[src/rtl/bram_reader_if.sv]
// rtl/bram_reader_if.sv - output stream bundle of the BRAM burst reader
interface bram_reader_if #(
    parameter int DATA = 128
);
    logic [DATA-1:0] m_data;
    logic            m_valid;
    logic            m_ready;
    logic            m_last;

    modport master (output m_data, m_valid, m_last, input m_ready);
    modport slave  (input m_data, m_valid, m_last, output m_ready);
endinterface

[src/rtl/bram_reader.sv]
// rtl/bram_reader.sv - reads a burst of BRAM words and streams them through a 2-entry FIFO
module bram_reader #(
    parameter int DATA = 128,
    parameter int ADDR = 9
) (
    input  logic              clk,
    input  logic              rst,
    input  logic              start,
    input  logic [ADDR-1:0]   base_addr,
    input  logic [ADDR:0]     count,
    output logic              busy,
    output logic              done,
    output logic [ADDR-1:0]   bram_addr,
    input  logic [DATA-1:0]   bram_data,
    bram_reader_if.master     m
);
    localparam logic [0:0] S_IDLE = 1'b0;
    localparam logic [0:0] S_RUN  = 1'b1;

    logic [0:0]      state;
    logic [ADDR:0]   remain;
    logic            inflight;
    logic            inflight_last;
    logic [1:0]      occ;
    logic [DATA-1:0] head_data;
    logic [DATA-1:0] tail_data;
    logic            head_last;
    logic            tail_last;
    logic            pop;
    logic            push;
    logic            issue;

    assign pop  = (occ != 2'd0) && m.m_ready;
    assign push = inflight;
    // Only issue when the word it returns is guaranteed a FIFO slot.
    assign issue = (state == S_RUN) && (remain != '0) &&
                   (({1'b0, occ} + {2'b00, inflight}) <= (3'd1 + {2'b00, pop}));

    assign m.m_valid = (occ != 2'd0);
    assign m.m_data  = head_data;
    assign m.m_last  = head_last;

    always_ff @(posedge clk) begin
        if (rst) begin
            state         <= S_IDLE;
            busy          <= 1'b0;
            done          <= 1'b0;
            bram_addr     <= '0;
            remain        <= '0;
            inflight      <= 1'b0;
            inflight_last <= 1'b0;
            occ           <= 2'd0;
            head_data     <= '0;
            tail_data     <= '0;
            head_last     <= 1'b0;
            tail_last     <= 1'b0;
        end else begin
            done <= 1'b0;
            case (state)
                S_IDLE: begin
                    if (start) begin
                        if (count != '0) begin
                            state     <= S_RUN;
                            busy      <= 1'b1;
                            bram_addr <= base_addr;
                            remain    <= count;
                        end else begin
                            done <= 1'b1;
                        end
                    end
                end
                default: begin
                    if (pop && head_last) begin
                        state <= S_IDLE;
                        busy  <= 1'b0;
                        done  <= 1'b1;
                    end
                end
            endcase

            if (issue) begin
                bram_addr <= bram_addr + ADDR'(1);
                remain    <= remain - (ADDR+1)'(1);
            end
            inflight      <= issue;
            inflight_last <= issue && (remain == (ADDR+1)'(1));

            // Head register is the stream output; tail catches a word while the head stalls.
            case ({push, pop})
                2'b10: begin
                    if (occ == 2'd0) begin
                        head_data <= bram_data;
                        head_last <= inflight_last;
                    end else begin
                        tail_data <= bram_data;
                        tail_last <= inflight_last;
                    end
                    occ <= occ + 2'd1;
                end
                2'b01: begin
                    if (occ == 2'd2) begin
                        head_data <= tail_data;
                        head_last <= tail_last;
                    end
                    occ <= occ - 2'd1;
                end
                2'b11: begin
                    if (occ == 2'd1) begin
                        head_data <= bram_data;
                        head_last <= inflight_last;
                    end else begin
                        head_data <= tail_data;
                        head_last <= tail_last;
                        tail_data <= bram_data;
                        tail_last <= inflight_last;
                    end
                end
                default: ;
            endcase
        end
    end
endmodule

[src/flat_wrapper.sv]
// flat-port wrapper written by rule: the top's interface ports become plain ports
module bram_reader_flat 
#(
    parameter int DATA = 128,
    parameter int ADDR = 9
)
  (clk, rst, start, base_addr, count, busy, done, bram_addr, bram_data, m_m_data, m_m_valid, m_m_last, m_m_ready);
  bram_reader_if #(.DATA(DATA)) m_i ();
  input  logic clk;
  input  logic rst;
  input  logic start;
  input  logic [ADDR-1:0] base_addr;
  input  logic [ADDR:0] count;
  output logic busy;
  output logic done;
  output logic [ADDR-1:0] bram_addr;
  input  logic [DATA-1:0] bram_data;
  output wire logic [$bits(m_i.m_data)-1:0] m_m_data;
  output wire logic [$bits(m_i.m_valid)-1:0] m_m_valid;
  output wire logic [$bits(m_i.m_last)-1:0] m_m_last;
  input wire logic [$bits(m_i.m_ready)-1:0] m_m_ready;
  assign m_m_data = m_i.m_data;
  assign m_m_valid = m_i.m_valid;
  assign m_m_last = m_i.m_last;
  assign m_i.m_ready = m_m_ready;
  bram_reader #(.DATA(DATA), .ADDR(ADDR)) u_core (.clk(clk), .rst(rst), .start(start), .base_addr(base_addr), .count(count), .busy(busy), .done(done), .bram_addr(bram_addr), .bram_data(bram_data), .m(m_i));
endmodule
[config.mk]
export PLATFORM = asap7
export DESIGN_NAME = bram_reader_flat
export DESIGN_NICKNAME = d
export VERILOG_FILES = /design/src/rtl/bram_reader_if.sv /design/src/rtl/bram_reader.sv /design/src/flat_wrapper.sv
export SDC_FILE = /design/constraint.sdc
export NUM_CORES = 1
export LEC_CHECK = 0
export BUFFER_PORTS_ARGS = -buffer_cell BUFx4_ASAP7_75t_R
export CAP_MARGIN = 20
export CORE_MARGIN = 1.5
export CORE_UTILIZATION = 51
export CORNER = WC
export DETAILED_ROUTE_END_ITERATION = 10
export PLACE_DENSITY = 0.78
export SLEW_MARGIN = 40
export SYNTH_ARGS = -nofsm -noshare
export SYNTH_HDL_FRONTEND = slang
export SYNTH_SLANG_ARGS = --single-unit
[constraint.sdc]
# times in ps, capacitances in fF
create_clock -name clk -period 420 [get_ports clk]
set_input_delay 84 -clock clk [delete_from_list [all_inputs] [get_ports clk]]
set_output_delay 84 -clock clk [all_outputs]
set_load 0.5 [all_outputs]
==> metrics.txt, run 1 <==
main combinational cell family by area after synthesis=compound AO/OA/AOI/OAI gates; pins over their slew limit=0; Clk Latency, worst-skew pair=144 ps; Required @ worst endpoint=537 ps; Reg2Reg Setup Slack=-4 ps; Hold Path Class=in -> reg; Register Area=82.8 µm²; register area share after synthesis=0.409; number of synthesis warnings=1; TritonCTS Buffers=37; Cells after DPL=1862; row count=73; CTS Buffer Depth=3; run status=finished, violations left; unrepaired setup endpoints after global routing=true; Simple-Gate Fraction of Synth Area=0.197; CTS tree=done; WS Path Type=reg -> reg; # diodes=0; Net Sw Power=0.338 mW; part of the power in the clock network=0.353; Setup WS pre-CTS=-4.50 ps; non-filler cells, final=2064; Pre-antenna DRT Iters=4; Arrival @ worst endpoint=541 ps; Adder-Cell Fraction of Synth Area=0; Clock Sink Count=284; Hold Startpoint=base_addr[5]; CP Launch Type=register; Sequential Power Share=0.478; FFs w/ async S/R, synth=0; Slew headroom=0.652; Worst Hold End=u_core.bram_addr[5]; multi-input logic area=91.2 µm²; Mapped Nets=1749; final setup vio count=11; Non-Filler Cell Area, Final=245 µm²; post-route ant nets=0; max_cap viols=0; post-synthesis compound-gate area fraction=0.252; Port Buf Inserts=291; Die Wd=22.9 µm; Avg WL per Cell=2.09 µm; Net Sw Frac=0.236; Fin Clk Skew=11.6 ps; Final HPWL DP=3010 µm; first-pass GRT wire length=6830 µm; Setup crit end kind=register; Leak=3890 nW; P&R area growth vs syn=21.0%; post-synthesis xor/xnor area fraction=0.00158; largest net degree at the start of global routing=53; overall routing resource usage=0.0959; Worst Hold Margin=14.7 ps; Ports=292; drt initial violations=407; PD cells=5860 nW/µm²; final worst path period need=424 ps; #FFs+latches synth=284; Fin. Hold Viols=0; measured slew at the worst slew-check pin=112 ps; Reg2Reg Depth=7; Cell variety after synth=32; failing checks=setup timing; H-tree depth=2; DR DRC count=0; gpl congestion=0.555; Most used DFF post-synth=DFFHQNx1; CTS clk-pin slew, worst paths=23 ps; via count=14600; Initial Util=0.517; Pint=1.09 mW; Chip Height=22.9 µm; Core Region=392 µm²; Hold Path Depth=3; period utilization=1.01; Comb pwr share=0.169; cell count after synthesis=1598; vias in the first global route=13700; reg2reg start=u_core.occ[1]; DR vias/cell=7.09; Max FO, Critical Path=8; Area after DPL=224 µm²; Post-Syn Area=202 µm²; maximum clock rate=2.36 GHz; Synth Area per Inst=0.127 µm²; total gr overflow=0; final setup margin=-3.65 ps; share of cells above drive strength 1=0.524; # nets final=2048; maximum VDD drop=2.31 mV; area of the die=526 µm²; reg2reg end=u_core.bram_addr[6]; final WL=4310 µm; # fillers=1809; CTS Root Cell=BUFx4
-- cell families (layout without fill, tap and decap cells) --
family	count (synthesis)	count (layout)
buffers and inverters	407	727
XOR/XNOR	2	2
AO/OA/AOI/OAI	454	454
AND/OR/NAND/NOR	451	451
flip-flops	284	284
-- final cells by class --
| type | instances | share of cell area |
|---|---|---|
| clock buffers | 57 | 0.0339 |
| clock inverters | 3 | 0.000893 |
| inverters | 152 | 0.0274 |
| multi-input cells | 907 | 0.372 |
| flip-flops and latches | 284 | 0.338 |
| well taps | 146 | 0.0174 |
| repair buffers | 515 | 0.210 |
-- flip-flops by register name (all words and copies together), names as in the netlist --
name                  flops
u_core.state              1
u_core.inflight           1
u_core.m.m_last           1
u_core.busy               1
u_core.occ                2
u_core.inflight_last      1
u_core.m.m_data         128
u_core.remain            10
u_core.tail_last          1
u_core.bram_addr          9
u_core.tail_data        128
u_core.done               1
-- worst max-delay path, cell delays in order, from the launching register on --
cell      delay [ps]
DFFHQNx1         102
BUFx2             47
AO21x1            41
AO21x2            47
AO32x1            65
BUFx6f            45
OAI21x1           13
AO22x1            35
-- metrics by stage --
stage / utilization / TNS, ps / total power, mW
final: 0.625 / -18.9 / 1.43
after global routing: 0.625 / -586 / 1.48
after floorplan: - / -101 / 0.847
after global placement: 0.571 / -19.8 / 0.925
after detailed placement: 0.571 / -26.8 / 0.926
after CTS: 0.616 / -61.3 / 1.43
-- cells in the mapped netlist (all sizes together), types with 6 or more instances --
master,instances,area [µm²]
OAI21,8,0.933
BUF,255,21.8
AND3,9,0.787
OA211,263,30.7
OR4,6,0.612
AND2,10,0.875
AND4,6,0.612
AOI21,7,0.816
AO21,9,0.787
OA21,141,14.4
NOR2,140,12.2
NAND2,268,23.5
AO22,8,1.05
AO32,11,1.28
INV,152,6.65
DFFHQN,284,82.8
-- per-layer routing --
metal  global-route usage  share of wire  wire length [µm]
M7                      0              0                 0
M6                      0              0                 0
M5                 0.0294          0.048               208
M4                 0.0357           0.10               440
M3                  0.188           0.48              2050
M2                  0.216           0.37              1610
-- placed cells by master (no fill, tap or decap), drive strengths merged, types with 4 or more instances in the layout --
cell	instances
AO32	11
NAND2	268
AND2	10
AND3	9
DFFHQN	284
INV	155
OR2	4
BUF	572
AO21	9
OR3	5
OR4	6
AND4	6
AO22	8
AOI21	7
OA211	263
OAI21	8
NOR2	140
OA21	141
-- how the worst max path moves through the flow --
stage,startpoint,end,slack (ps)
2_1_floorplan,u_core.occ[0],u_core.tail_data[3],-1
3_3_place_gp,count[5],u_core.bram_addr[5],-3
3_5_place_dp,count[5],u_core.bram_addr[2],-4
4_1_cts,u_core.occ[1],u_core.m.m_data[37],-5
5_1_grt,u_core.occ[1],m_m_valid,-18
6_report,u_core.occ[1],u_core.bram_addr[6],-4
-- timing repair --
item	4_1_cts	5_1_grt
endpoints found under the setup margin	8	172
hold endpoints to repair	119	13
setup buffers	3	7
gates cloned	0	0
pin swaps	1	1
resized for setup	4	44
hold buffers	119	13
-- power groups by stage --
| stage | registers, mW | clock network, mW | logic, mW |
|---|---|---|---|
| 2_1_floorplan | 0.706 | 0 | 0.141 |
| 3_3_place_gp | 0.707 | 0 | 0.218 |
| 3_5_place_dp | 0.707 | 0 | 0.219 |
| 4_1_cts | 0.686 | 0.511 | 0.235 |
| 5_1_grt | 0.687 | 0.535 | 0.255 |
| 6_report | 0.686 | 0.506 | 0.243 |
No activity file was read; power rests on OpenSTA's default activity.
==> inputs of run 2 (changes only) <==
- BUFFER_PORTS_ARGS: -buffer_cell BUFx4_ASAP7_75t_R -> -buffer_cell BUFx2_ASAP7_75t_R
==> run 2 against run 1 <==
Against the previous run: the run still ends with setup timing unresolved; setup slack improved by 3.4 ps; non-clock buffer count grew 15; hold slack worse by 2.6 ps; power decreased by 0.57%; critical path depth is the same; cell count grew 0.92%; first-iteration DRC count decreased by 1.7%; sequential power is essentially flat; critical path type unchanged; critical endpoint is now u_core.tail_data[3].
==> metrics.txt, run 2 (synthesis gave the netlist of run 1 again) <==
pins over their slew limit=0 (unchanged); Ports=292 (unchanged); Clk Latency, worst-skew pair=139 ps (was 144 ps); Avg WL per Cell=2.09 µm (about the same); row count=73 (unchanged); largest net degree at the start of global routing=50 (was 53); Die Wd=22.9 µm (unchanged); Worst path slowest cell=DFFHQNx1 (unchanged); run status=finished, violations left (unchanged); TritonCTS Buffers=37 (unchanged); PD cells=6010 nW/µm² (was 5860 nW/µm²); DR vias/cell=7.05 (was 7.09); Core Region=392 µm² (unchanged); final WL=4350 µm (was 4310 µm); WS Path Type=reg -> reg (unchanged); Top Usage Layer GRT=M2 (unchanged); CTS Root Cell=BUFx4 (unchanged); drt initial violations=400 (was 407); Port Buf Inserts=291 (unchanged); H-tree depth=2 (unchanged); non-filler cells, final=2083 (was 2064); WP buf/inv=3 (was 2); Hold Path Class=in -> reg (unchanged); Pre-antenna DRT Iters=4 (unchanged); Cells after DPL=1878 (was 1862); Fin Clk Skew=9.43 ps (was 11.6 ps); Clock Sink Count=284 (unchanged); period utilization=1.00 (was 1.01); Final HPWL DP=3050 µm (was 3010 µm); final worst path period need=420 ps (was 424 ps); worst stage delay on the critical path=99 ps (was 102 ps); Arrival @ worst endpoint=535 ps (was 541 ps); unrepaired setup endpoints after global routing=true (unchanged); Crit path max-delay family=buffers and inverters (was compound AO/OA/AOI/OAI gates); vias in the first global route=13900 (was 13700); Required @ worst endpoint=534 ps (was 537 ps); via count=14700 (was 14600); DR DRC count=0 (unchanged); Hold Path Depth=3 (unchanged); final setup margin=-0.238 ps (was -3.65 ps); overall routing resource usage=0.0968 (was 0.0959); Reg2Reg Depth=7 (unchanged); final setup vio count=1 (was 11); # fillers=1886 (was 1809); P&R area growth vs syn=17.2% (was 21.0%); post-route ant nets=0 (unchanged); M3 usage=0.190 (was 0.188); total gr overflow=0 (unchanged); share of cells above drive strength 1=0.528 (was 0.524); CP Cell Sequence=BUFx6f -> OR2x2 -> AO21x2 -> BUFx6f -> BUFx5 -> NAND2x1 -> OA211x2 (was BUFx2 -> AO21x1 -> AO21x2 -> AO32x1 -> BUFx6f -> OAI21x1 -> AO22x1); M4 Use GR=0.0319 (was 0.0357); # nets final=2063 (was 2048); Setup WS pre-CTS=-1.77 ps (was -4.50 ps); commonest non-fill, non-tap cell in the layout=BUFx2 (was BUFx4); first-pass GRT wire length=6920 µm (was 6830 µm); Reg2Reg Setup Slack=-0.2 ps (was -4 ps); maximum VDD drop=2.10 mV (was 2.31 mV); Slew headroom=0.626 (was 0.652); CP Launch Type=register (unchanged); failing checks=setup timing (unchanged); CP Depth=7 (unchanged); CTS clk-pin slew, worst paths=22 ps (was 23 ps); max_cap viols=0 (unchanged); measured slew at the worst slew-check pin=120 ps (was 112 ps); area of the die=526 µm² (unchanged); Setup crit end kind=register (unchanged); # diodes=0 (unchanged); crit-path most repeated cell=BUFx6f; CTS Buffer Depth=3 (unchanged); CTS tree=done (unchanged); most frequent cells in the layout=480 x BUFx2, 284 x DFFHQNx1, 267 x NAND2x1 (was 295 x BUFx4, 284 x DFFHQNx1, 267 x NAND2x1); Initial Util=0.517 (unchanged); Max FO, Critical Path=18 (was 8); gpl congestion=0.556 (was 0.555); Fin. Hold Viols=0 (unchanged); maximum clock rate=2.38 GHz (was 2.36 GHz); GR Util M2=0.223 (was 0.216); Leak=3520 nW (was 3890 nW); Chip Height=22.9 µm (unchanged)
-- run 2: changes by cell type in the layout (fill, tap and decap cells not counted), moves of 2 or more --
cell | previous run | this run
INVx1 | 149 | 151
BUFx5 | 0 | 2
BUFx2 | 168 | 480
BUFx10 | 2 | 0
BUFx4 | 295 | 5
BUFx12f | 14 | 9
INVx2 | 2 | 0
BUFx6f | 31 | 37
BUFx4f | 13 | 5
BUFx3 | 15 | 19
-- run 2: report_power, final --
| part | switching (mW) | internal (mW) |
|---|---|---|
| combinational | 0.101 | 0.119 |
| clock | 0.221 | 0.297 |
| sequential | 0.0169 | 0.668 |
-- run 2: path summary, 6_finish.rpt --
path,end,from
setup / recovery,u_core.tail_data[3],u_core.occ[0]
setup reg to reg,u_core.tail_data[3],u_core.occ[0]
hold reg to reg,u_core.bram_addr[8],u_core.bram_addr[8]
hold / removal,u_core.bram_addr[6],base_addr[6]
-- run 2: final cells by class --
type | instances | area, µm² | share of cell area
multi-input combinational | 907 | 91.2 | 0.385
sequential | 284 | 82.8 | 0.349
timing repair buffer | 530 | 43.4 | 0.183
clock buffer | 62 | 8.72 | 0.0367
inverter | 152 | 6.69 | 0.0282
tap | 146 | 4.26 | 0.0179
clock inverter | 2 | 0.146 | 0.000614
-- run 2: routing by layer --
metal / routed length [µm] / up-vias
M6: 0 / 0
M5: 204 / 0
M7: 0 / -
M2: 1640 / 7741
M1: - / 5839
M4: 445 / 212
M3: 2060 / 897
-- run 2: what timing repair did --
action                                  CTS  global route
endpoints found under the setup margin   29           129
resized for setup                         2            23
endpoints found under the hold margin   130             8
pin swaps                                 1            12
setup buffers                             2             2
cloned                                    0             0
hold buffers                            130             8
-- run 2: metrics by stage --
stage	TNS (ps)	power (mW)	utilization	hold slack [ps]	area, µm²
CTS	0	1.43	0.600	0.0749	235
global placement	0	0.905	0.553	103	217
floorplan	-101	0.847	-	94.2	203
global route	-303	1.47	0.606	0.816	237
detailed placement	-12.3	0.907	0.553	103	217
finish	-0.238	1.43	0.606	12.2	237
-- run 2: worst reg2reg max path, stage by stage (launching register included) --
cell and delay [ps]:
DFFHQNx1 99, BUFx6f 40, OR2x2 43, AO21x2 45, BUFx6f 39, BUFx5 61, NAND2x1 27, OA211x2 41
